The PDK used here is ASAP7 with modified .lib files: the timing, capacitance and power values were changed, while the .lef, .gds and wire RC files are unchanged. All results below are for the modified .lib, and differ from what the original PDK gives.

## src/rtl/jericalla_fetch.sv

```systemverilog
// jericalla_fetch: issues one instruction word per clock from a loadable program memory.
// Dependent readers are held behind NOP bubbles because the datapath has no forwarding.
module jericalla_fetch #(
  parameter int          PROG_DEPTH    = 64,
  parameter int          HAZARD_WINDOW = 2,
  parameter logic [3:0]  NOP_OPCODE    = 4'hF
) (
  input  logic                          clk,
  input  logic                          rst,
  input  logic                          start,
  input  logic [$clog2(PROG_DEPTH):0]   prog_len,
  input  logic                          prog_we,
  input  logic [$clog2(PROG_DEPTH)-1:0] prog_addr,
  input  logic [18:0]                   prog_wdata,
  output logic [18:0]                   instruction,
  output logic [$clog2(PROG_DEPTH)-1:0] pc,
  output logic                          busy,
  output logic                          done,
  output logic [15:0]                   issued_count,
  output logic [15:0]                   stall_count
);

  localparam int AW = $clog2(PROG_DEPTH);
  localparam int DW = $clog2(HAZARD_WINDOW + 1);
  localparam logic [18:0] BUBBLE = {NOP_OPCODE, 15'b0};

  typedef enum logic [1:0] {
    IDLE,
    RUN,
    DRAIN,
    DONE
  } state_e;

  state_e state_q, state_d;

  logic [18:0]   mem_q [PROG_DEPTH];
  logic [AW-1:0] pc_q, pc_d;
  logic [AW:0]   len_q, len_d;
  logic [18:0]   instr_q, instr_d;
  logic [15:0]   issued_q, issued_d;
  logic [15:0]   stall_q, stall_d;
  logic [DW-1:0] drain_q, drain_d;
  logic          busy_q, busy_d;
  logic          done_q, done_d;

  logic [HAZARD_WINDOW-1:0] sb_v_q, sb_v_d;
  logic [4:0]               sb_wa_q [HAZARD_WINDOW];
  logic [4:0]               sb_wa_d [HAZARD_WINDOW];

  logic [18:0] cand;
  logic        cand_nop;
  logic        hazard;
  logic        last;
  logic        mem_we;
  logic        sb_clear;
  logic        sb_shift;
  logic        push_v;
  logic [4:0]  push_wa;

  assign cand     = mem_q[pc_q];
  assign cand_nop = (cand[18:15] == NOP_OPCODE);
  assign last     = ({1'b0, pc_q} == len_q - 1'b1);
  assign mem_we   = prog_we && (state_q == IDLE || state_q == DONE);

  always_comb begin
    hazard = 1'b0;
    for (int i = 0; i < HAZARD_WINDOW; i++) begin
      if (sb_v_q[i] &&
          (sb_wa_q[i] == cand[9:5] || sb_wa_q[i] == cand[4:0]))
        hazard = 1'b1;
    end
    if (cand_nop)
      hazard = 1'b0;
  end

  always_comb begin
    state_d  = state_q;
    pc_d     = pc_q;
    len_d    = len_q;
    instr_d  = BUBBLE;
    issued_d = issued_q;
    stall_d  = stall_q;
    drain_d  = drain_q;
    busy_d   = 1'b0;
    done_d   = 1'b0;
    sb_clear = 1'b0;
    sb_shift = 1'b0;
    push_v   = 1'b0;
    push_wa  = 5'd0;
    unique case (state_q)
      IDLE: begin
        if (start) begin
          len_d    = (prog_len > (AW+1)'(PROG_DEPTH)) ?
                     (AW+1)'(PROG_DEPTH) : prog_len;
          pc_d     = '0;
          issued_d = '0;
          stall_d  = '0;
          sb_clear = 1'b1;
          if (len_d == '0) begin
            state_d = DONE;
          end else begin
            state_d = RUN;
            busy_d  = 1'b1;
          end
        end
      end
      RUN: begin
        busy_d   = 1'b1;
        sb_shift = 1'b1;
        if (hazard) begin
          stall_d = (stall_q == 16'hFFFF) ? stall_q : stall_q + 16'd1;
        end else begin
          instr_d  = cand;
          push_v   = !cand_nop;
          push_wa  = cand[14:10];
          pc_d     = pc_q + 1'b1;
          issued_d = (issued_q == 16'hFFFF) ? issued_q : issued_q + 16'd1;
          if (last) begin
            state_d = DRAIN;
            drain_d = '0;
          end
        end
      end
      DRAIN: begin
        busy_d   = 1'b1;
        sb_shift = 1'b1;
        drain_d  = drain_q + 1'b1;
        if (drain_q == DW'(HAZARD_WINDOW - 1))
          state_d = DONE;
      end
      DONE: begin
        done_d  = 1'b1;
        state_d = IDLE;
      end
      default: state_d = IDLE;
    endcase
  end

  // Every issued non-NOP word is conservatively treated as a writer of wA.
  always_comb begin
    sb_v_d = sb_v_q;
    for (int i = 0; i < HAZARD_WINDOW; i++)
      sb_wa_d[i] = sb_wa_q[i];
    if (sb_clear) begin
      sb_v_d = '0;
    end else if (sb_shift) begin
      sb_v_d[0]  = push_v;
      sb_wa_d[0] = push_wa;
      for (int i = 1; i < HAZARD_WINDOW; i++) begin
        sb_v_d[i]  = sb_v_q[i-1];
        sb_wa_d[i] = sb_wa_q[i-1];
      end
    end
  end

  always_ff @(posedge clk) begin
    if (rst) begin
      state_q  <= IDLE;
      pc_q     <= '0;
      len_q    <= '0;
      instr_q  <= BUBBLE;
      issued_q <= '0;
      stall_q  <= '0;
      drain_q  <= '0;
      busy_q   <= 1'b0;
      done_q   <= 1'b0;
      sb_v_q   <= '0;
      for (int i = 0; i < HAZARD_WINDOW; i++)
        sb_wa_q[i] <= '0;
    end else begin
      state_q  <= state_d;
      pc_q     <= pc_d;
      len_q    <= len_d;
      instr_q  <= instr_d;
      issued_q <= issued_d;
      stall_q  <= stall_d;
      drain_q  <= drain_d;
      busy_q   <= busy_d;
      done_q   <= done_d;
      sb_v_q   <= sb_v_d;
      for (int i = 0; i < HAZARD_WINDOW; i++)
        sb_wa_q[i] <= sb_wa_d[i];
    end
  end

  always_ff @(posedge clk) begin
    if (mem_we)
      mem_q[prog_addr] <= prog_wdata;
  end

  assign instruction  = instr_q;
  assign pc           = pc_q;
  assign busy         = busy_q;
  assign done         = done_q;
  assign issued_count = issued_q;
  assign stall_count  = stall_q;

endmodule

```

## config.mk

```make
export PLATFORM = asap7
export DESIGN_NAME = jericalla_fetch
export DESIGN_NICKNAME = d
export VERILOG_FILES = /design/src/rtl/jericalla_fetch.sv
export SDC_FILE = /design/constraint.sdc
export NUM_CORES = 1
export LEC_CHECK = 0
export ABC_AREA = 1
export BC_NLDM_LIB_FILES = /design/modified/asap7sc7p5t_AO_RVT_FF_nldm_211120.lib /design/modified/asap7sc7p5t_INVBUF_RVT_FF_nldm_220122.lib /design/modified/asap7sc7p5t_OA_RVT_FF_nldm_211120.lib /design/modified/asap7sc7p5t_SIMPLE_RVT_FF_nldm_211120.lib /design/modified/asap7sc7p5t_SEQ_RVT_FF_nldm_220123.lib
export BUFFER_PORTS_ARGS = -buffer_cell BUFx2_ASAP7_75t_R
export CELL_PAD_IN_SITES_DETAIL_PLACEMENT = 0
export CELL_PAD_IN_SITES_GLOBAL_PLACEMENT = 1
export CORE_ASPECT_RATIO = 0.5
export CORE_UTILIZATION = 35
export CORNER = BC
export DETAILED_ROUTE_END_ITERATION = 8
export PLACE_DENSITY = 0.7
export SYNTH_ARGS = -nofsm -noshare
export SYNTH_HDL_FRONTEND = slang
export SYNTH_SLANG_ARGS = --single-unit
```

## constraint.sdc

```tcl
# times in ps, capacitances in fF
create_clock -name clk -period 170 [get_ports clk]
set_input_delay 17 -clock clk [delete_from_list [all_inputs] [get_ports clk]]
set_output_delay 17 -clock clk [all_outputs]
set_load 2 [all_outputs]
```

## asap7_excerpts/config.mk

```make
# Some lines of asap7/config.mk
# A value set with ?= is a default, which the design's own settings replace.
export DONT_USE_CELLS          = *x1p*_ASAP7* *xp*_ASAP7*
export DONT_USE_CELLS          += SDF* ICG*
export PLACE_DENSITY ?= 0.60
export MIN_ROUTING_LAYER       ?= M2
export MIN_CLK_ROUTING_LAYER   ?= M4
export MAX_ROUTING_LAYER       ?= M7
```

## asap7_excerpts/tech.lef

```lef
# Some lines of asap7/lef/asap7_tech_1x_201209.lef
LAYER M2
  TYPE ROUTING ;
  DIRECTION HORIZONTAL ;
  WIDTH 0.018 ;
  PITCH 0.045 0.036 ;
END M2
LAYER M3
  TYPE ROUTING ;
  DIRECTION VERTICAL ;
  PITCH 0.036 ;
  WIDTH 0.018 ;
END M3
LAYER M4
  TYPE ROUTING ;
  DIRECTION HORIZONTAL ;
  PITCH 0.048 ;
  WIDTH 0.024 ;
END M4
LAYER M5
  TYPE ROUTING ;
  DIRECTION VERTICAL ;
  PITCH 0.048 ;
  WIDTH 0.024 ;
END M5
LAYER M6
  TYPE ROUTING ;
  DIRECTION HORIZONTAL ;
  PITCH 0.064 ;
  WIDTH 0.032 ;
END M6
LAYER M7
  TYPE ROUTING ;
  DIRECTION VERTICAL ;
  PITCH 0.064 ;
  WIDTH 0.032 ;
  TYPE ROUTING ;
  DIRECTION VERTICAL ;
END M7
# Some lines of asap7/lef/asap7sc7p5t_28_R_1x_220121a.lef
SITE asap7sc7p5t
  CLASS CORE ;
  SIZE 0.054 BY 0.270 ;
END asap7sc7p5t
```

## asap7_excerpts/setRC.tcl

```tcl
# Some lines of asap7/setRC.tcl
# Resistance in kohm and capacitance in fF, per um of wire. Final timing uses extracted values instead.
set_layer_rc -layer M2 -resistance 4.62311E-02 -capacitance 1.84542E-01
set_layer_rc -layer M3 -resistance 3.63251E-02 -capacitance 1.53955E-01
set_layer_rc -layer M4 -resistance 2.03083E-02 -capacitance 1.89434E-01
set_layer_rc -layer M5 -resistance 1.93005E-02 -capacitance 1.71593E-01
set_layer_rc -layer M6 -resistance 1.18619E-02 -capacitance 1.76146E-01
set_layer_rc -layer M7 -resistance 1.25311E-02 -capacitance 1.47030E-01
set_wire_rc -signal -resistance 3.23151E-02 -capacitance 1.73323E-01
set_wire_rc -clock -resistance 5.13971E-02 -capacitance 1.44549E-01
```

## asap7_excerpts/modified/cells.lib

```liberty
/* modified .lib (not the original values) */
/* Excerpt of the modified library that the flow read. It holds, for a selection of cell families,
   the type with the most instances after synthesis (run 1). Some cells of the worst setup path
   after layout (run 1) are included. Delay tables are given for some arcs of that path, cut to the
   rows and columns near its slews and loads. The other tables are samples, cut to their first index
   points. All files have the units and conditions of the first. Everything else is left out. */
/* /design/modified/asap7sc7p5t_AO_RVT_FF_nldm_211120.lib (modified) */
library (asap7sc7p5t_AO_RVT_FF_nldm_211120) {
  delay_model : table_lookup;
  capacitive_load_unit (1,ff);
  leakage_power_unit : "1pW";
  time_unit : "1ps";
  voltage_unit : "1V";
  input_threshold_pct_fall : 50;
  input_threshold_pct_rise : 50;
  nom_voltage : 0.77;
  output_threshold_pct_fall : 50;
  output_threshold_pct_rise : 50;
  slew_lower_threshold_pct_fall : 10;
  slew_lower_threshold_pct_rise : 10;
  slew_upper_threshold_pct_fall : 90;
  slew_upper_threshold_pct_rise : 90;
  lu_table_template (delay_template_7x7_x1) {
    variable_1 : input_net_transition;
    variable_2 : total_output_net_capacitance;
  }
  power_lut_template (power_template_7x7_x1) {
    variable_1 : input_transition_time;
    variable_2 : total_output_net_capacitance;
  }
  cell (AO21x1_ASAP7_75t_R) {
    area : 0.08748;
    leakage_power () {
      value : 97.598;
    }
    pin (Y) {
      direction : output;
      function : "(A1 * A2) + (B)";
      timing () {
        related_pin : "A1";
        timing_sense : positive_unate;
        timing_type : combinational;
        cell_rise (delay_template_7x7_x1) {
          index_1 ("5, 10, 20");
          index_2 ("0.72, 1.44, 2.88");
          values ( \
            "10.9519, 12.9723, 16.5911", \
            "11.7317, 13.7554, 17.3694", \
            "13.0228, 15.0835, 18.736" \
          );
        }
      }
      internal_power () {
        related_pin : "B";
        when : "(!A1 * !A2)";
        rise_power (power_template_7x7_x1) {
          index_1 ("5, 10, 20");
          index_2 ("0.72, 1.44");
          values ( \
            "0.151967, 0.159116", \
            "0.14467, 0.150553", \
            "0.140398, 0.14573" \
          );
        }
      }
    }
    pin (A1) {
      direction : input;
      capacitance : 0.77501;
    }
    pin (A2) {
      direction : input;
      capacitance : 0.792716;
    }
    pin (B) {
      direction : input;
      capacitance : 0.793079;
    }
  }
}
/* /design/modified/asap7sc7p5t_INVBUF_RVT_FF_nldm_220122.lib (modified) */
library (asap7sc7p5t_INVBUF_RVT_FF_nldm_211120) {
  lu_table_template (delay_template_7x7_x1) {
    variable_1 : input_net_transition;
    variable_2 : total_output_net_capacitance;
  }
  cell (BUFx2_ASAP7_75t_R) {
    area : 0.0729;
    leakage_power () {
      value : 74.8016;
    }
    pin (Y) {
      direction : output;
      function : "A";
    }
    pin (A) {
      direction : input;
      capacitance : 0.675139;
    }
  }
  cell (BUFx6f_ASAP7_75t_R) {
    area : 0.1458;
    pin (Y) {
      direction : output;
      function : "A";
      timing () {
        related_pin : "A";
        timing_sense : positive_unate;
        timing_type : combinational;
        cell_fall (delay_template_7x7_x1) {
          index_1 ("5, 10, 20, 40, 80");
          index_2 ("2.88, 5.76, 11.52, 23.04, 46.08");
          values ( \
            "6.18091, 7.04529, 8.49786, 11.0747, 15.9745", \
            "7.0835, 7.94157, 9.40485, 11.9765, 16.8757", \
            "8.71352, 9.58489, 11.0214, 13.5915, 18.5038", \
            "11.053, 11.9727, 13.4758, 16.1014, 21.0308", \
            "14.3345, 15.3346, 16.9511, 19.6686, 24.6162" \
          );
        }
      }
    }
    pin (A) {
      direction : input;
      capacitance : 1.5598;
    }
  }
  cell (INVx1_ASAP7_75t_R) {
    area : 0.04374;
    leakage_power () {
      value : 41.0964;
    }
    pin (Y) {
      direction : output;
      function : "!A";
    }
    pin (A) {
      direction : input;
      capacitance : 0.587996;
    }
  }
  cell (INVx5_ASAP7_75t_R) {
    area : 0.10206;
    pin (Y) {
      direction : output;
      function : "!A";
      timing () {
        related_pin : "A";
        timing_sense : negative_unate;
        timing_type : combinational;
        cell_rise (delay_template_7x7_x1) {
          index_1 ("10, 20, 40");
          index_2 ("11.52, 23.04");
          values ( \
            "5.6408, 8.81316", \
            "7.32814, 10.5794", \
            "9.75773, 13.9036" \
          );
        }
      }
    }
    pin (A) {
      direction : input;
      capacitance : 2.77644;
    }
  }
}
/* /design/modified/asap7sc7p5t_OA_RVT_FF_nldm_211120.lib (modified) */
library (asap7sc7p5t_OA_RVT_FF_nldm_211120) {
  lu_table_template (delay_template_7x7_x1) {
    variable_1 : input_net_transition;
    variable_2 : total_output_net_capacitance;
  }
  cell (OA21x2_ASAP7_75t_R) {
    area : 0.10206;
    leakage_power () {
      value : 94.7144;
    }
    pin (Y) {
      direction : output;
      function : "(A1 * B) + (A2 * B)";
      timing () {
        related_pin : "A1";
        timing_sense : positive_unate;
        timing_type : combinational;
        cell_rise (delay_template_7x7_x1) {
          index_1 ("5, 10");
          index_2 ("1.44, 2.88");
          values ( \
            "14.8333, 17.2333", \
            "16.2193, 18.6199" \
          );
        }
      }
    }
    pin (A1) {
      direction : input;
      capacitance : 0.593623;
    }
    pin (A2) {
      direction : input;
      capacitance : 0.62255;
    }
    pin (B) {
      direction : input;
      capacitance : 0.610868;
    }
  }
}
/* /design/modified/asap7sc7p5t_SIMPLE_RVT_FF_nldm_211120.lib (modified) */
library (asap7sc7p5t_SIMPLE_RVT_FF_nldm_250407) {
  lu_table_template (delay_template_7x7) {
    variable_1 : input_net_transition;
    variable_2 : total_output_net_capacitance;
  }
  power_lut_template (power_template_7x7) {
    variable_1 : input_transition_time;
    variable_2 : total_output_net_capacitance;
  }
  cell (AND2x4_ASAP7_75t_R) {
    area : 0.1458;
    pin (Y) {
      direction : output;
      function : "(A * B)";
      timing () {
        related_pin : "A";
        timing_sense : positive_unate;
        timing_type : combinational;
        cell_fall (delay_template_7x7) {
          index_1 ("20, 40");
          index_2 ("2.88, 5.76");
          values ( \
            "17.1536, 19.1381", \
            "21.7027, 23.7781" \
          );
        }
      }
    }
    pin (A) {
      direction : input;
      capacitance : 0.981612;
    }
    pin (B) {
      direction : input;
      capacitance : 0.945951;
    }
  }
  cell (AND3x1_ASAP7_75t_R) {
    area : 0.08748;
    cell_leakage_power : 55.4548;
    leakage_power () {
      value : 55.4548;
    }
    pin (Y) {
      direction : output;
      function : "(A * B * C)";
    }
    pin (A) {
      direction : input;
      capacitance : 0.56839;
    }
    pin (B) {
      direction : input;
      capacitance : 0.532829;
    }
    pin (C) {
      direction : input;
      capacitance : 0.561513;
    }
  }
  cell (NAND2x1_ASAP7_75t_R) {
    area : 0.08748;
    cell_leakage_power : 92.0087;
    leakage_power () {
      value : 92.0087;
    }
    pin (Y) {
      direction : output;
      function : "(!A) + (!B)";
      timing () {
        related_pin : "A";
        timing_sense : negative_unate;
        timing_type : combinational;
        cell_fall (delay_template_7x7) {
          index_1 ("5, 10");
          index_2 ("0.72, 1.44");
          values ( \
            "3.96849, 5.01845", \
            "4.5687, 5.73439" \
          );
        }
      }
    }
    pin (A) {
      direction : input;
      capacitance : 0.895553;
    }
    pin (B) {
      direction : input;
      capacitance : 0.896856;
    }
  }
  cell (NOR2x1_ASAP7_75t_R) {
    area : 0.08748;
    cell_leakage_power : 28.4412;
    leakage_power () {
      value : 28.4412;
    }
    pin (Y) {
      direction : output;
      function : "(!A * !B)";
      internal_power () {
        related_pin : "B";
        rise_power (power_template_7x7) {
          index_1 ("5, 10, 20");
          index_2 ("0.72, 1.44, 2.88");
          values ( \
            "0.606088, 0.620095, 0.63136", \
            "0.590515, 0.602131, 0.617439", \
            "0.587763, 0.593657, 0.603419" \
          );
        }
      }
    }
    pin (A) {
      direction : input;
      capacitance : 0.936918;
    }
    pin (B) {
      direction : input;
      capacitance : 0.949603;
    }
  }
  cell (NOR2x2_ASAP7_75t_R) {
    area : 0.1458;
    pin (Y) {
      direction : output;
      function : "(!A * !B)";
      timing () {
        related_pin : "A";
        timing_sense : negative_unate;
        timing_type : combinational;
        cell_fall (delay_template_7x7) {
          index_1 ("5, 10, 20, 40, 80");
          index_2 ("1.44, 2.88, 5.76, 11.52, 23.04");
          values ( \
            "3.88228, 4.88998, 6.82898, 10.6294, 18.1642", \
            "4.73013, 5.74812, 7.69838, 11.5103, 19.063", \
            "6.00074, 7.2912, 9.45722, 13.2975, 20.8587", \
            "7.7154, 9.41276, 12.2232, 16.7947, 24.4814", \
            "10.0445, 12.237, 15.9352, 21.9302, 31.3588" \
          );
        }
      }
    }
    pin (A) {
      direction : input;
      capacitance : 1.81315;
    }
    pin (B) {
      direction : input;
      capacitance : 1.91486;
    }
  }
  cell (OR3x1_ASAP7_75t_R) {
    area : 0.08748;
    cell_leakage_power : 43.684;
    leakage_power () {
      value : 43.684;
    }
    pin (Y) {
      direction : output;
      function : "(A) + (B) + (C)";
      timing () {
        related_pin : "A";
        timing_sense : positive_unate;
        timing_type : combinational;
        cell_rise (delay_template_7x7) {
          index_1 ("5, 10, 20");
          index_2 ("0.72, 1.44");
          values ( \
            "6.59045, 7.96363", \
            "7.51885, 8.89376", \
            "8.78698, 10.1817" \
          );
        }
      }
    }
    pin (A) {
      direction : input;
      capacitance : 0.594862;
    }
    pin (B) {
      direction : input;
      capacitance : 0.558;
    }
    pin (C) {
      direction : input;
      capacitance : 0.588104;
    }
  }
  cell (XOR2x2_ASAP7_75t_R) {
    area : 0.16038;
    cell_leakage_power : 149.834;
    leakage_power () {
      value : 149.834;
    }
    pin (Y) {
      direction : output;
      function : "(A * !B) + (!A * B)";
      timing () {
        related_pin : "A";
        timing_sense : non_unate;
        timing_type : combinational;
        cell_rise (delay_template_7x7) {
          index_1 ("5, 10, 20, 40");
          index_2 ("1.44, 2.88, 5.76");
          values ( \
            "14.7867, 16.4416, 19.2587", \
            "15.7259, 17.3835, 20.2", \
            "17.3595, 19.0184, 21.8367", \
            "19.7748, 21.4206, 24.2317" \
          );
        }
      }
    }
    pin (A) {
      direction : input;
      capacitance : 0.866369;
    }
    pin (B) {
      direction : input;
      capacitance : 0.941114;
    }
  }
}
/* /design/modified/asap7sc7p5t_SEQ_RVT_FF_nldm_220123.lib (modified) */
library (asap7sc7p5t_SEQ_RVT_FF_nldm_220123) {
  lu_table_template (delay_template_7x7) {
    variable_1 : input_net_transition;
    variable_2 : total_output_net_capacitance;
  }
  power_lut_template (passive_power_template_7x1) {
    variable_1 : input_transition_time;
  }
  cell (DFFHQNx1_ASAP7_75t_R) {
    area : 0.2916;
    leakage_power () {
      value : 113.024;
    }
    pin (QN) {
      direction : output;
      function : "IQN";
    }
    pin (CLK) {
      direction : input;
      capacitance : 0.52201;
      internal_power () {
        when : "(!D * !QN)";
        fall_power (passive_power_template_7x1) {
          index_1 ("5, 10");
          values ( \
            "0.481759, 0.47787" \
          );
        }
      }
    }
    pin (D) {
      direction : input;
      capacitance : 0.62135;
    }
    ff (IQN,IQNN) {
      clocked_on : "CLK";
      next_state : "!D";
    }
  }
  cell (DFFHQNx3_ASAP7_75t_R) {
    area : 0.32076;
    pin (QN) {
      direction : output;
      function : "IQN";
      timing () {
        related_pin : "CLK";
        timing_sense : non_unate;
        timing_type : rising_edge;
        cell_fall (delay_template_7x7) {
          index_1 ("5, 10");
          index_2 ("5.76, 11.52");
          values ( \
            "27.8089, 32.0668", \
            "28.6, 32.8588" \
          );
        }
      }
    }
    pin (CLK) {
      direction : input;
      capacitance : 0.522174;
    }
    pin (D) {
      direction : input;
      capacitance : 0.621641;
    }
    ff (IQN,IQNN) {
      clocked_on : "CLK";
      next_state : "!D";
    }
  }
}
```

Results with the modified .lib:
### Use of the excerpt's cells after synthesis (run 1)

Cells by type:

| library cell | number | total area (um^2) |
|---|---|---|
| NOR2x1 | 2000 | 174.960 |
| AO21x1 | 1621 | 141.805 |
| DFFHQNx1 | 1304 | 380.246 |
| BUFx2 | 550 | 40.095 |
| NAND2x1 | 293 | 25.632 |
| OA21x2 | 268 | 27.352 |
| INVx1 | 219 | 9.579 |
| AND3x1 | 103 | 9.010 |
| BUFx6f | 26 | 3.791 |
| OR3x1 | 20 | 1.750 |
| NOR2x2 | 18 | 2.624 |
| XOR2x2 | 16 | 2.566 |
| other types (18) | 892 | 122.662 |
| total | 7330 | 942.072 |

### Slew, load and delay along the final worst setup path (run 1)

Loads are pin plus wire capacitance. Wire resistance can move a delay away from a plain table lookup.

| launch | value |
|---|---|
| path kind | reg2reg |
| launch clock arrival | 45.5 ps |

Arcs:

| library cell | timing arc | edges | input wire delay (ps) | slew at the input (ps) | output load (fF) | cell delay (ps) | output arrival (ps) |
|---|---|---|---|---|---|---|---|
| DFFHQNx3 | CLK->QN | rise->fall | 0.0 | 10.0 | 10.75 | 30.8 | 76.3 |
| BUFx6f | A->Y | fall->fall | 3.1 | 23.4 | 12.02 | 9.7 | 89.0 |
| BUFx6f | A->Y | fall->fall | 4.6 | 16.4 | 3.31 | 8.2 | 101.9 |
| BUFx6f | A->Y | fall->fall | 0.1 | 3.5 | 17.63 | 6.0 | 108.0 |
| AND2x4 | A->Y | fall->fall | 10.6 | 34.1 | 1.29 | 19.2 | 137.8 |
| NOR3x1 | A->Y | fall->rise | 0.1 | 5.4 | 1.39 | 4.7 | 142.6 |
| NOR3x1 | B->Y | rise->fall | 0.1 | 7.9 | 1.32 | 6.0 | 148.7 |
| NOR3x1 | B->Y | fall->rise | 0.1 | 8.4 | 4.03 | 9.4 | 158.2 |
| NOR3x1 | B->Y | rise->fall | 1.8 | 18.4 | 2.31 | 9.0 | 169.0 |
| NOR3x1 | B->Y | fall->rise | 0.5 | 11.7 | 1.03 | 5.9 | 175.4 |
| NOR2x1 | B->Y | rise->fall | 0.1 | 7.3 | 2.82 | 6.4 | 181.9 |
| XOR2x2 | A->Y | fall->rise | 0.2 | 10.9 | 0.98 | 15.3 | 197.4 |
| NAND2x1 | A->Y | rise->fall | 0.1 | 4.8 | 0.97 | 4.3 | 201.8 |
| NOR2x1 | A->Y | fall->rise | 0.1 | 5.0 | 0.99 | 4.2 | 206.1 |
| NOR2x1 | A->Y | rise->fall | 0.1 | 5.2 | 1.14 | 4.5 | 210.6 |
| NOR2x1 | B->Y | fall->rise | 0.1 | 5.5 | 1.90 | 5.1 | 215.9 |
| NOR2x2 | A->Y | rise->fall | 0.2 | 8.5 | 4.18 | 5.9 | 222.0 |
| BUFx6f | A->Y | fall->fall | 1.0 | 9.3 | 2.53 | 6.8 | 229.7 |
| NOR3x2 | A->Y | fall->rise | 0.1 | 3.0 | 6.31 | 5.8 | 235.7 |
| NOR2x2 | A->Y | rise->fall | 3.8 | 21.2 | 8.64 | 10.7 | 250.3 |
| INVx5 | A->Y | fall->rise | 1.6 | 17.4 | 17.23 | 7.3 | 259.2 |
| NOR2x1 | B->Y | rise->fall | 3.0 | 16.3 | 1.28 | 5.6 | 267.8 |
| NOR3x1 | A->Y | fall->rise | 0.1 | 6.2 | 0.78 | 3.9 | 271.8 |

| end of the path | value |
|---|---|
| data arrival time | 271.9 ps |
| required time | 205.6 ps |
| slack | -66.3 ps |

Results with the modified .lib:
==> results of run 1 <==
## worst reg2reg max path, stage delays in order, from the launching register on
cell	delay, ps
DFFHQNx3_ASAP7_75t_R	31
BUFx6f_ASAP7_75t_R	13
BUFx6f_ASAP7_75t_R	13
BUFx6f_ASAP7_75t_R	6
AND2x4_ASAP7_75t_R	30
NOR3x1_ASAP7_75t_R	5
NOR3x1_ASAP7_75t_R	6
NOR3x1_ASAP7_75t_R	9
NOR3x1_ASAP7_75t_R	11
NOR3x1_ASAP7_75t_R	6
NOR2x1_ASAP7_75t_R	6
XOR2x2_ASAP7_75t_R	15
NAND2x1_ASAP7_75t_R	4
NOR2x1_ASAP7_75t_R	4
NOR2x1_ASAP7_75t_R	5
NOR2x1_ASAP7_75t_R	5
NOR2x2_ASAP7_75t_R	6
BUFx6f_ASAP7_75t_R	8
NOR3x2_ASAP7_75t_R	6
NOR2x2_ASAP7_75t_R	15
INVx5_ASAP7_75t_R	9
NOR2x1_ASAP7_75t_R	9
NOR3x1_ASAP7_75t_R	4
## power groups by stage
| stage | Combinational (uW) | Clock [uW] | Sequential, uW |
|---|---|---|---|
| after floorplan | 22800 | 0 | 14400 |
| after global placement | 27600 | 0 | 14700 |
| after detailed placement | 27700 | 0 | 14700 |
| after CTS | 28500 | 8470 | 14600 |
| after global routing | 29900 | 8770 | 14700 |
| final | 28700 | 8410 | 14500 |
## state kept, by name, summed over array words and instances (netlist names), named ones only
| register | cells |
|---|---|
| pc | 6 |
| sb_wa_q | 10 |
| issued_count | 16 |
| sb_v_q | 2 |
| len_q | 7 |
| drain_q | 2 |
| busy | 1 |
| instruction | 19 |
| stall_count | 16 |
| state_q | 2 |
| done | 1 |
| mem_q | 1216 |
## repair_timing
action / CTS / global route
hold endpoints to repair: 447 / 0
gates cloned: 5 / 1
setup buffers: 34 / 15
hold buffers: 121 / 0
resized for setup: 79 / 43
pin swaps: 53 / 20
setup endpoints to repair: 163 / 286
## synthesized netlist by cell type
cell type             instances
AND2x2_ASAP7_75t_R           54
AND3x1_ASAP7_75t_R          103
AO21x1_ASAP7_75t_R         1621
AO32x1_ASAP7_75t_R            6
AOI211x1_ASAP7_75t_R          1
AOI21x1_ASAP7_75t_R          75
AOI221x1_ASAP7_75t_R          1
BUFx12f_ASAP7_75t_R           4
BUFx2_ASAP7_75t_R           550
BUFx3_ASAP7_75t_R            69
BUFx4f_ASAP7_75t_R           19
BUFx6f_ASAP7_75t_R           26
DFFHQNx1_ASAP7_75t_R       1304
INVx1_ASAP7_75t_R           219
INVx2_ASAP7_75t_R             5
INVx3_ASAP7_75t_R             2
INVx4_ASAP7_75t_R             2
NAND2x1_ASAP7_75t_R         293
NOR2x1_ASAP7_75t_R         2000
NOR2x2_ASAP7_75t_R           18
NOR3x1_ASAP7_75t_R          500
OA211x2_ASAP7_75t_R           3
OA21x2_ASAP7_75t_R          268
OAI21x1_ASAP7_75t_R         139
OR3x1_ASAP7_75t_R            20
OR4x1_ASAP7_75t_R             7
OR5x1_ASAP7_75t_R             2
XNOR2x2_ASAP7_75t_R           2
XOR2x1_ASAP7_75t_R            1
XOR2x2_ASAP7_75t_R           16
## worst min path at each step
| stage | start | end | slack (ps) | depth (start not counted) |
|---|---|---|---|---|
| final | prog_wdata[11] | mem_q[32][11]$_DFFE_PP_ | 13 | 6 |
| after global routing | prog_len[1] | len_q[1]$_SDFFE_PP0P_ | 9 | 7 |
| after CTS | prog_wdata[3] | mem_q[63][3]$_DFFE_PP_ | 0.05 | 4 |
| after detailed placement | stall_count[15]$_SDFFE_PP0P_ | stall_count[15]$_SDFFE_PP0P_ | 24 | 3 |
| after global placement | stall_count[15]$_SDFFE_PP0P_ | stall_count[15]$_SDFFE_PP0P_ | 23 | 3 |
| after floorplan | sb_v_q[0]$_SDFFE_PP0P_ | sb_v_q[1]$_SDFFE_PP0P_ | 22 | 1 |
## layer usage
| layer | up-vias | wire length (um) |
|---|---|---|
| M7 | - | 0 |
| M6 | 0 | 0 |
| M5 | 0 | 372 |
| M4 | 240 | 2380 |
| M3 | 3148 | 11000 |
| M2 | 36750 | 11000 |
| M1 | 24894 | - |
## logic make-up after synthesis
| group | count (synthesis) | share of synthesized area [%] |
|---|---|---|
| AND/OR/NAND/NOR | 2997 | 31.8 |
| AO/OA/AOI/OAI | 2114 | 20.8 |
| flip-flops | 1304 | 40.4 |
| buffers and inverters | 896 | 6.73 |
| XOR/XNOR | 19 | 0.325 |
## stage by stage
step / instance area (um2) / setup WS (ps) / TNS (ps) / instances / total power, uW
after floorplan: 946 / -14.5 / -646 / 7330 / 37200
after global placement: 995 / -58.2 / -3846 / 7998 / 42400
after detailed placement: 995 / -57.6 / -3788 / 7998 / 42400
after CTS: 1040 / -53.2 / -3491 / 8260 / 51500
after global routing: 1050 / -73.9 / -5032 / 8275 / 53300
final: 1050 / -66.3 / -4403 / 8275 / 51600
## area by class of cell
cell class | instances | area share, %
tap | 407 | 1.13
clock inverter | 28 | 0.352
timing repair buffer | 1104 | 10.8
multi-input combinational | 5130 | 47.8
sequential | 1304 | 36.3
inverter | 228 | 0.990
clock buffer | 74 | 2.70
==> run_summary.xml, run 1 <==
<?xml version="1.0" encoding="UTF-8"?>
<metrics>
  <group name="grt">
    <metric name="grt_max_degree" unit="">43</metric>
    <metric name="grtUsagem3" unit="%">18.6</metric>
    <metric name="grt_first_pass_wirelength" unit="um">35300</metric>
    <metric name="global_route.overflow_total" unit="">0</metric>
    <metric name="grt_util_m2" unit="%">26.2</metric>
    <metric name="groute.layer.m4.usage" unit="%">2.41</metric>
    <metric name="grt_usage" unit="%">9.89</metric>
    <metric name="grt_most_used_layer" unit="">M2</metric>
    <metric name="first_global_vias" unit="">55409</metric>
  </group>
  <group name="setup_path">
    <metric name="crit_path_max_fanout" unit="">15</metric>
    <metric name="kind_of_capture_point_of_the_worst_setup_path" unit="">flop</metric>
    <metric name="cp_cell_sequence" unit="">BUFx6f, BUFx6f, BUFx6f, AND2x4, NOR3x1, NOR3x1, NOR3x1, NOR3x1, NOR3x1, NOR2x1, XOR2x2, NAND2x1, NOR2x1, NOR2x1, NOR2x1, NOR2x2, BUFx6f, NOR3x2, NOR2x2, INVx5, NOR2x1, NOR3x1</metric>
    <metric name="crit_arrival" unit="ps">272</metric>
    <metric name="critical-path-slowest-cell" unit="">DFFHQNx3_ASAP7_75t_R</metric>
    <metric name="critical-path-top-cell-by-count" unit="">NOR3x1_ASAP7_75t_R</metric>
    <metric name="cp_num_cells" unit="">22</metric>
    <metric name="ff2ff_setup_slack" unit="ps">-66</metric>
    <metric name="critical_path.top_delay_family" unit="">simple AND/OR/NAND/NOR gates</metric>
    <metric name="regToRegEndpoint" unit="">issued_count[5]$_SDFFE_PP0P_</metric>
    <metric name="cp_data_required_time" unit="ps">206</metric>
    <metric name="critical_path.startpoint_type" unit="">flop</metric>
    <metric name="worst_setup_path_endpoint" unit="">issued_count[5]$_SDFFE_PP0P_</metric>
    <metric name="crit_path_max_incr_delay" unit="ps">31</metric>
    <metric name="classification_of_the_worst_setup_path" unit="">flop to flop</metric>
    <metric name="r2r_cells" unit="">22</metric>
    <metric name="cp.buffers_inverters" unit="">5</metric>
  </group>
  <group name="clock_network">
    <metric name="clkTransAtPathRegs" unit="ps">10</metric>
    <metric name="htree_num_levels" unit="">2</metric>
    <metric name="cts-root-to-sink-buffers" unit="">3</metric>
    <metric name="numClockSinks" unit="">1304</metric>
    <metric name="tritoncts" unit="">done</metric>
    <metric name="cts.root.buffer_cell" unit="">BUFx16f_ASAP7_75t_R</metric>
    <metric name="numCtsBuffers" unit="">56</metric>
    <metric name="worst_skew_pair.late_latency" unit="ps">53</metric>
  </group>
  <group name="placement">
    <metric name="port_buffers" unit="">94</metric>
    <metric name="half_perimeter_wire_length_after_placement" unit="um">17400</metric>
    <metric name="routabilityCongestion" unit="">0.586</metric>
  </group>
  <group name="pwr">
    <metric name="comb_power_share" unit="%">55.6</metric>
    <metric name="pwr-share-clk" unit="%">16.3</metric>
    <metric name="power_frac_seq" unit="%">28.1</metric>
    <metric name="power.share.switching" unit="%">41.3</metric>
    <metric name="power.switching" unit="uW">21300</metric>
    <metric name="cellLeakagePower" unit="uW">0.556</metric>
    <metric name="cell_internal_pwr" unit="uW">30300</metric>
    <metric name="ir_drop" unit="uV">16400</metric>
    <metric name="cellPowerDensity" unit="nW/um2">49200</metric>
  </group>
  <group name="sta">
    <metric name="fin_worst_hold_slack" unit="ps">13.1</metric>
    <metric name="timing.final.hold_violations" unit="">0</metric>
    <metric name="max_freq" unit="MHz">4230</metric>
    <metric name="slew_headroom" unit="%">58.9</metric>
    <metric name="period_share" unit="%">139</metric>
    <metric name="final.min_clock_period" unit="ps">236</metric>
    <metric name="slew_at_the_pin_closest_to_its_max_slew_limit" unit="ps">132</metric>
    <metric name="setup_ws" unit="ps">-66.3</metric>
    <metric name="setup_repair_after_global_routing_missed_its_margin" unit="">yes</metric>
    <metric name="clock-skew-final" unit="ps">13.1</metric>
    <metric name="setup_viol_count_final" unit="">74</metric>
    <metric name="final-max-slew-violation-count" unit="">0</metric>
  </group>
  <group name="logic_synthesis">
    <metric name="yosys-top-cells-area" unit="">DFFHQNx1_ASAP7_75t_R, NOR2x1_ASAP7_75t_R, AO21x1_ASAP7_75t_R, NOR3x1_ASAP7_75t_R, BUFx2_ASAP7_75t_R</metric>
    <metric name="synthesis.instances" unit="">7330</metric>
    <metric name="postSynthAreaPerCell" unit="um2">0.129</metric>
    <metric name="synthDominantAreaCellType" unit="">DFFHQNx1_ASAP7_75t_R</metric>
    <metric name="mappedNetlistArea" unit="um2">942</metric>
    <metric name="synth_top_area_share" unit="%">40.4</metric>
    <metric name="postSynthRegisterBits" unit="">1304</metric>
    <metric name="syn_nets" unit="">7366</metric>
    <metric name="synthDistinctLibCells" unit="">30</metric>
    <metric name="synth_sequential_area_ratio" unit="%">40.4</metric>
    <metric name="ys_warn_count" unit="">1</metric>
  </group>
  <group name="final_layout">
    <metric name="multi_input_area" unit="um2">501</metric>
    <metric name="design.final.nets" unit="">7860</metric>
    <metric name="layout.cells.most_common" unit="">NOR2x1_ASAP7_75t_R</metric>
    <metric name="antenna-diode-count" unit="">0</metric>
    <metric name="post_route_cells_drive_above_1_share" unit="%">20.4</metric>
    <metric name="fill_cells" unit="">12523</metric>
    <metric name="most-common-layout-cells" unit="">NOR2x1_ASAP7_75t_R, AO21x1_ASAP7_75t_R, DFFHQNx1_ASAP7_75t_R, BUFx3_ASAP7_75t_R, NOR3x1_ASAP7_75t_R</metric>
    <metric name="post-route-util" unit="%">39.2</metric>
    <metric name="final-seq-area" unit="um2">380</metric>
    <metric name="syn2layout_area_growth" unit="%">11.3</metric>
  </group>
  <group name="routing">
    <metric name="drc" unit="">0</metric>
    <metric name="route.antenna.remaining_nets" unit="">0</metric>
    <metric name="detail_route.wirelength" unit="um">24800</metric>
    <metric name="tritonroute_pass_1_iters" unit="">4</metric>
    <metric name="route.detailed.vias_per_inst" unit="">7.86</metric>
    <metric name="drt_iter0_markers" unit="">1314</metric>
    <metric name="dr_total_vias" unit="">65032</metric>
    <metric name="detail_routed_net_length_per_standard_cell" unit="um">2.99</metric>
  </group>
  <group name="floorplanning">
    <metric name="design.die.area" unit="um2">2920</metric>
    <metric name="die_width" unit="um">75.4</metric>
    <metric name="design.core.area" unit="um2">2670</metric>
    <metric name="start_util" unit="%">35.2</metric>
    <metric name="die_height" unit="um">38.7</metric>
    <metric name="io-pin-count" unit="">95</metric>
    <metric name="placementRows" unit="">135</metric>
  </group>
  <group name="hold_path">
    <metric name="worst_hold_path_type" unit="">input pin to flop</metric>
  </group>
  <group name="job">
    <metric name="max_cap_viol_count" unit="">0</metric>
  </group>
  <group name="outcome">
    <metric name="status" unit="">complete, but fails checks</metric>
    <metric name="violations" unit="">setup timing</metric>
  </group>
</metrics>
Note: power is estimated with default switching activity, not from simulation.
==> run 2: changes to the inputs <==
- ABC_AREA: 1 -> not set
Results with the modified .lib:
==> run 2 against run 1 <==
Effect of this change:
- the flow still finishes with violations (setup timing)
- critical path depth is 5 lower
- setup slack worse by 83 ps
- non-clock buffer count is 825 higher
- clock power is 2.7% higher
- sequential power is 18% lower
- utilization is 3.8 points higher
- worst hold slack worse by 7.4 ps
- first-iteration DRC count is 19% higher
- die area is 6.1% lower
- clock-buffer cell count is 10 higher
==> run_summary.xml, run 2 <==
<?xml version="1.0" encoding="UTF-8"?>
<metrics>
  <group name="outcome">
    <metric name="status" unit="">complete, but fails checks</metric>
    <metric name="violations" unit="">setup timing</metric>
  </group>
  <group name="grt">
    <metric name="grt_max_degree" unit="">50</metric>
    <metric name="first_global_vias" unit="">57524</metric>
    <metric name="global_route.overflow_total" unit="">0</metric>
    <metric name="grt_first_pass_wirelength" unit="um">35700</metric>
    <metric name="grt_usage" unit="%">10.6</metric>
  </group>
  <group name="floorplanning">
    <metric name="design.die.area" unit="um2">2740</metric>
    <metric name="design.core.area" unit="um2">2510</metric>
    <metric name="die_height" unit="um">37.5</metric>
    <metric name="start_util" unit="%">35.2</metric>
    <metric name="die_width" unit="um">73.0</metric>
    <metric name="io-pin-count" unit="">95</metric>
    <metric name="placementRows" unit="">131</metric>
  </group>
  <group name="routing">
    <metric name="route.detailed.vias_per_inst" unit="">7.71</metric>
    <metric name="dr_total_vias" unit="">68199</metric>
    <metric name="drc" unit="">0</metric>
    <metric name="tritonroute_pass_1_iters" unit="">5</metric>
    <metric name="route.antenna.remaining_nets" unit="">0</metric>
    <metric name="drt_iter0_markers" unit="">1565</metric>
    <metric name="detail_route.wirelength" unit="um">25600</metric>
    <metric name="detail_routed_net_length_per_standard_cell" unit="um">2.89</metric>
  </group>
  <group name="sta">
    <metric name="slew_headroom" unit="%">62.4</metric>
    <metric name="fin_tns_setup" unit="ps">-10789</metric>
    <metric name="period_share" unit="%">188</metric>
    <metric name="timing.final.hold_violations" unit="">0</metric>
    <metric name="max_freq" unit="MHz">3130</metric>
    <metric name="setup_repair_after_global_routing_missed_its_margin" unit="">yes</metric>
    <metric name="setup_ws" unit="ps">-150</metric>
    <metric name="clock-skew-final" unit="ps">16.2</metric>
    <metric name="slew_at_the_pin_closest_to_its_max_slew_limit" unit="ps">120</metric>
    <metric name="final-max-slew-violation-count" unit="">0</metric>
    <metric name="setup_viol_count_final" unit="">291</metric>
    <metric name="final.min_clock_period" unit="ps">320</metric>
  </group>
  <group name="placement">
    <metric name="half_perimeter_wire_length_after_placement" unit="um">17800</metric>
    <metric name="port_buffers" unit="">94</metric>
    <metric name="dp_worst_setup_slack" unit="ps">-140</metric>
    <metric name="routabilityCongestion" unit="">0.620</metric>
  </group>
  <group name="pwr">
    <metric name="power.share.switching" unit="%">31.9</metric>
    <metric name="post-layout-total-power" unit="uW">32200</metric>
    <metric name="cellPowerDensity" unit="nW/um2">29800</metric>
    <metric name="comb_power_share" unit="%">36.2</metric>
    <metric name="cell_internal_pwr" unit="uW">21900</metric>
    <metric name="power_frac_seq" unit="%">36.9</metric>
    <metric name="power.switching" unit="uW">10300</metric>
    <metric name="pwr-share-clk" unit="%">26.9</metric>
    <metric name="cellLeakagePower" unit="uW">0.658</metric>
    <metric name="ir_drop" unit="uV">15400</metric>
  </group>
  <group name="logic_synthesis">
    <metric name="synth_most_common_cell" unit="">AO21x1_ASAP7_75t_R</metric>
    <metric name="synth_sequential_area_ratio" unit="%">43.1</metric>
    <metric name="syn_nets" unit="">7118</metric>
    <metric name="postSynthRegisterBits" unit="">1304</metric>
    <metric name="ys_warn_count" unit="">1</metric>
    <metric name="synth_top_area_share" unit="%">43.1</metric>
    <metric name="synthesis.instances" unit="">7082</metric>
    <metric name="mappedNetlistArea" unit="um2">883</metric>
    <metric name="postSynth.topFlopCell" unit="">DFFHQNx1_ASAP7_75t_R</metric>
    <metric name="postSynthAreaPerCell" unit="um2">0.125</metric>
    <metric name="asr_flop_ratio_synth" unit="%">0</metric>
    <metric name="yosys-top-cells-count" unit="">AO21x1_ASAP7_75t_R, DFFHQNx1_ASAP7_75t_R, NOR2x1_ASAP7_75t_R, BUFx2_ASAP7_75t_R, NAND2x1_ASAP7_75t_R</metric>
    <metric name="synthDistinctLibCells" unit="">42</metric>
    <metric name="synthDominantAreaCellType" unit="">DFFHQNx1_ASAP7_75t_R</metric>
    <metric name="yosys-top-cells-area" unit="">DFFHQNx1_ASAP7_75t_R, AO21x1_ASAP7_75t_R, NOR2x1_ASAP7_75t_R, OA211x2_ASAP7_75t_R, NAND2x1_ASAP7_75t_R</metric>
  </group>
  <group name="setup_path">
    <metric name="kind_of_capture_point_of_the_worst_setup_path" unit="">flop</metric>
    <metric name="critical-path-top-cell-by-count" unit="">BUFx6f_ASAP7_75t_R</metric>
    <metric name="critical_path.top_delay_family" unit="">compound AO/OA/AOI/OAI gates</metric>
    <metric name="crit_path_max_fanout" unit="">14</metric>
    <metric name="cp.buffers_inverters" unit="">5</metric>
    <metric name="r2r_cells" unit="">17</metric>
    <metric name="classification_of_the_worst_setup_path" unit="">flop to flop</metric>
    <metric name="ff2ff_setup_slack" unit="ps">-150</metric>
    <metric name="critical_path.startpoint_type" unit="">flop</metric>
    <metric name="cp_data_required_time" unit="ps">206</metric>
    <metric name="cp_cell_sequence" unit="">BUFx6f, BUFx6f, BUFx3, BUFx4f, OA211x2, OA211x2, NOR3x1, AO221x1, AO21x1, AND5x1, AND4x1, AOI21x1, AO21x2, BUFx6f, NAND2x2, AND3x1, OA21x2</metric>
    <metric name="crit_path_max_incr_delay" unit="ps">28</metric>
    <metric name="critical-path-slowest-cell" unit="">DFFHQNx3_ASAP7_75t_R</metric>
    <metric name="crit_arrival" unit="ps">355</metric>
  </group>
  <group name="clock_network">
    <metric name="cts-root-to-sink-buffers" unit="">3</metric>
    <metric name="numClockSinks" unit="">1304</metric>
    <metric name="cts.root.buffer_cell" unit="">BUFx16f_ASAP7_75t_R</metric>
    <metric name="htree_num_levels" unit="">2</metric>
    <metric name="worst_skew_pair.late_latency" unit="ps">56</metric>
    <metric name="numCtsBuffers" unit="">56</metric>
    <metric name="clkTransAtPathRegs" unit="ps">15</metric>
    <metric name="tritoncts" unit="">done</metric>
  </group>
  <group name="final_layout">
    <metric name="multi_input_area" unit="um2">443</metric>
    <metric name="syn2layout_area_growth" unit="%">22.4</metric>
    <metric name="post-route-util" unit="%">43.1</metric>
    <metric name="fill_cells" unit="">12000</metric>
    <metric name="antenna-diode-count" unit="">0</metric>
    <metric name="post_route_cells_drive_above_1_share" unit="%">35.4</metric>
    <metric name="most-common-layout-cells" unit="">BUFx3_ASAP7_75t_R, AO21x1_ASAP7_75t_R, DFFHQNx1_ASAP7_75t_R, NOR2x1_ASAP7_75t_R, NAND2x1_ASAP7_75t_R</metric>
    <metric name="final-seq-area" unit="um2">380</metric>
    <metric name="layout.cells.most_common" unit="">BUFx3_ASAP7_75t_R</metric>
    <metric name="design.final.nets" unit="">8444</metric>
    <metric name="largest_register_ffs" unit="">1216</metric>
    <metric name="regMostFlops" unit="">mem_q</metric>
  </group>
  <group name="hold_path">
    <metric name="min_delay_path_depth" unit="">4</metric>
    <metric name="worst_hold_path.endpoint" unit="">mem_q[23][10]$_DFFE_PP_</metric>
    <metric name="min-delay-start" unit="">prog_wdata[10]</metric>
    <metric name="worst_hold_path_type" unit="">input pin to flop</metric>
  </group>
  <group name="job">
    <metric name="max_cap_viol_count" unit="">0</metric>
  </group>
</metrics>
## run 2: cell count changes after synthesis, sizes merged, moves of 113 or more
cell	change
AND2	+113
AO21	-239
INV	+280
NAND2	+294
NOR2	-776
NOR3	-494
OA21	-215
OA211	+449
OR3	+194
## run 2: per-stage QoR
| step | instances | area, um2 | hold slack, ps |
|---|---|---|---|
| 2_1_floorplan | 7082 | 886 | 22.6 |
| 3_3_place_gp | 8533 | 1010 | 24.9 |
| 3_5_place_dp | 8533 | 1010 | 24.9 |
| 4_1_cts | 8764 | 1060 | 0.142 |
| 5_1_grt | 8846 | 1080 | 5.54 |
| 6_report | 8846 | 1080 | 5.75 |
## run 2: cell families after synthesis
group | after synthesis | share of synthesized area (%)
and+or+nand+nor | 2491 | 24.9
AOI/OAI and AO/OA | 2099 | 23.6
DFF | 1304 | 43.1
buffers and inverters | 1169 | 8.08
xor gates and xnor gates | 19 | 0.345
## run 2: worst max path at each step
stage	start	endpoint	slack, ps	cells after the start
finish	flop	flop	-150	17
global route	flop	flop	-149	18
CTS	flop	drain_q[0]$_SDFFE_PP0P_	-138	18
detailed placement	flop	flop	-140	18
global placement	flop	flop	-143	18
floorplan	flop	drain_q[0]$_SDFFE_PP0P_	-97	14
## run 2: cell type report
cell class	instances	share of cell area, %
inverters	508	2.07
well taps	395	1.07
flip-flops and latches	1304	35.2
clock inverters	17	0.130
multi-input cells	4609	41.0
repair buffers	1929	17.7
clock buffers	84	2.85
## run 2: power groups by stage
stage / registers, uW / clock network [uW] / logic (uW)
floorplan: 11900 / 0 / 7930
global placement: 12100 / 0 / 11100
detailed placement: 12000 / 0 / 11200
CTS: 11900 / 8670 / 11400
global route: 12000 / 8970 / 12100
finish: 11900 / 8640 / 11600
## run 2: what timing repair did
| item | in CTS | in global routing |
|---|---|---|
| pin swaps | 81 | 97 |
| hold endpoints to repair | 201 | 0 |
| gates resized for setup | 128 | 249 |
| hold buffers | 82 | 0 |
| setup buffers | 43 | 50 |
| endpoints found under the setup margin | 745 | 654 |
| gates cloned | 6 | 34 |
## run 2: worst min-delay path: cells and delay by family
family / cells / cell delay (ps)
buffers and inverters: 3 / 33
AO/OA/AOI/OAI: 1 / 13
## run 2: per-layer routing
metal / routed length [um] / vias to the layer above / track usage (%)
M7: 0 / - / 0
M5: 328 / 11 / 0.996
M6: 15 / 0 / 0
M3: 12200 / 3609 / 21.9
M1: - / 26108 / -
M2: 10400 / 38233 / 26.2
M4: 2660 / 238 / 2.39
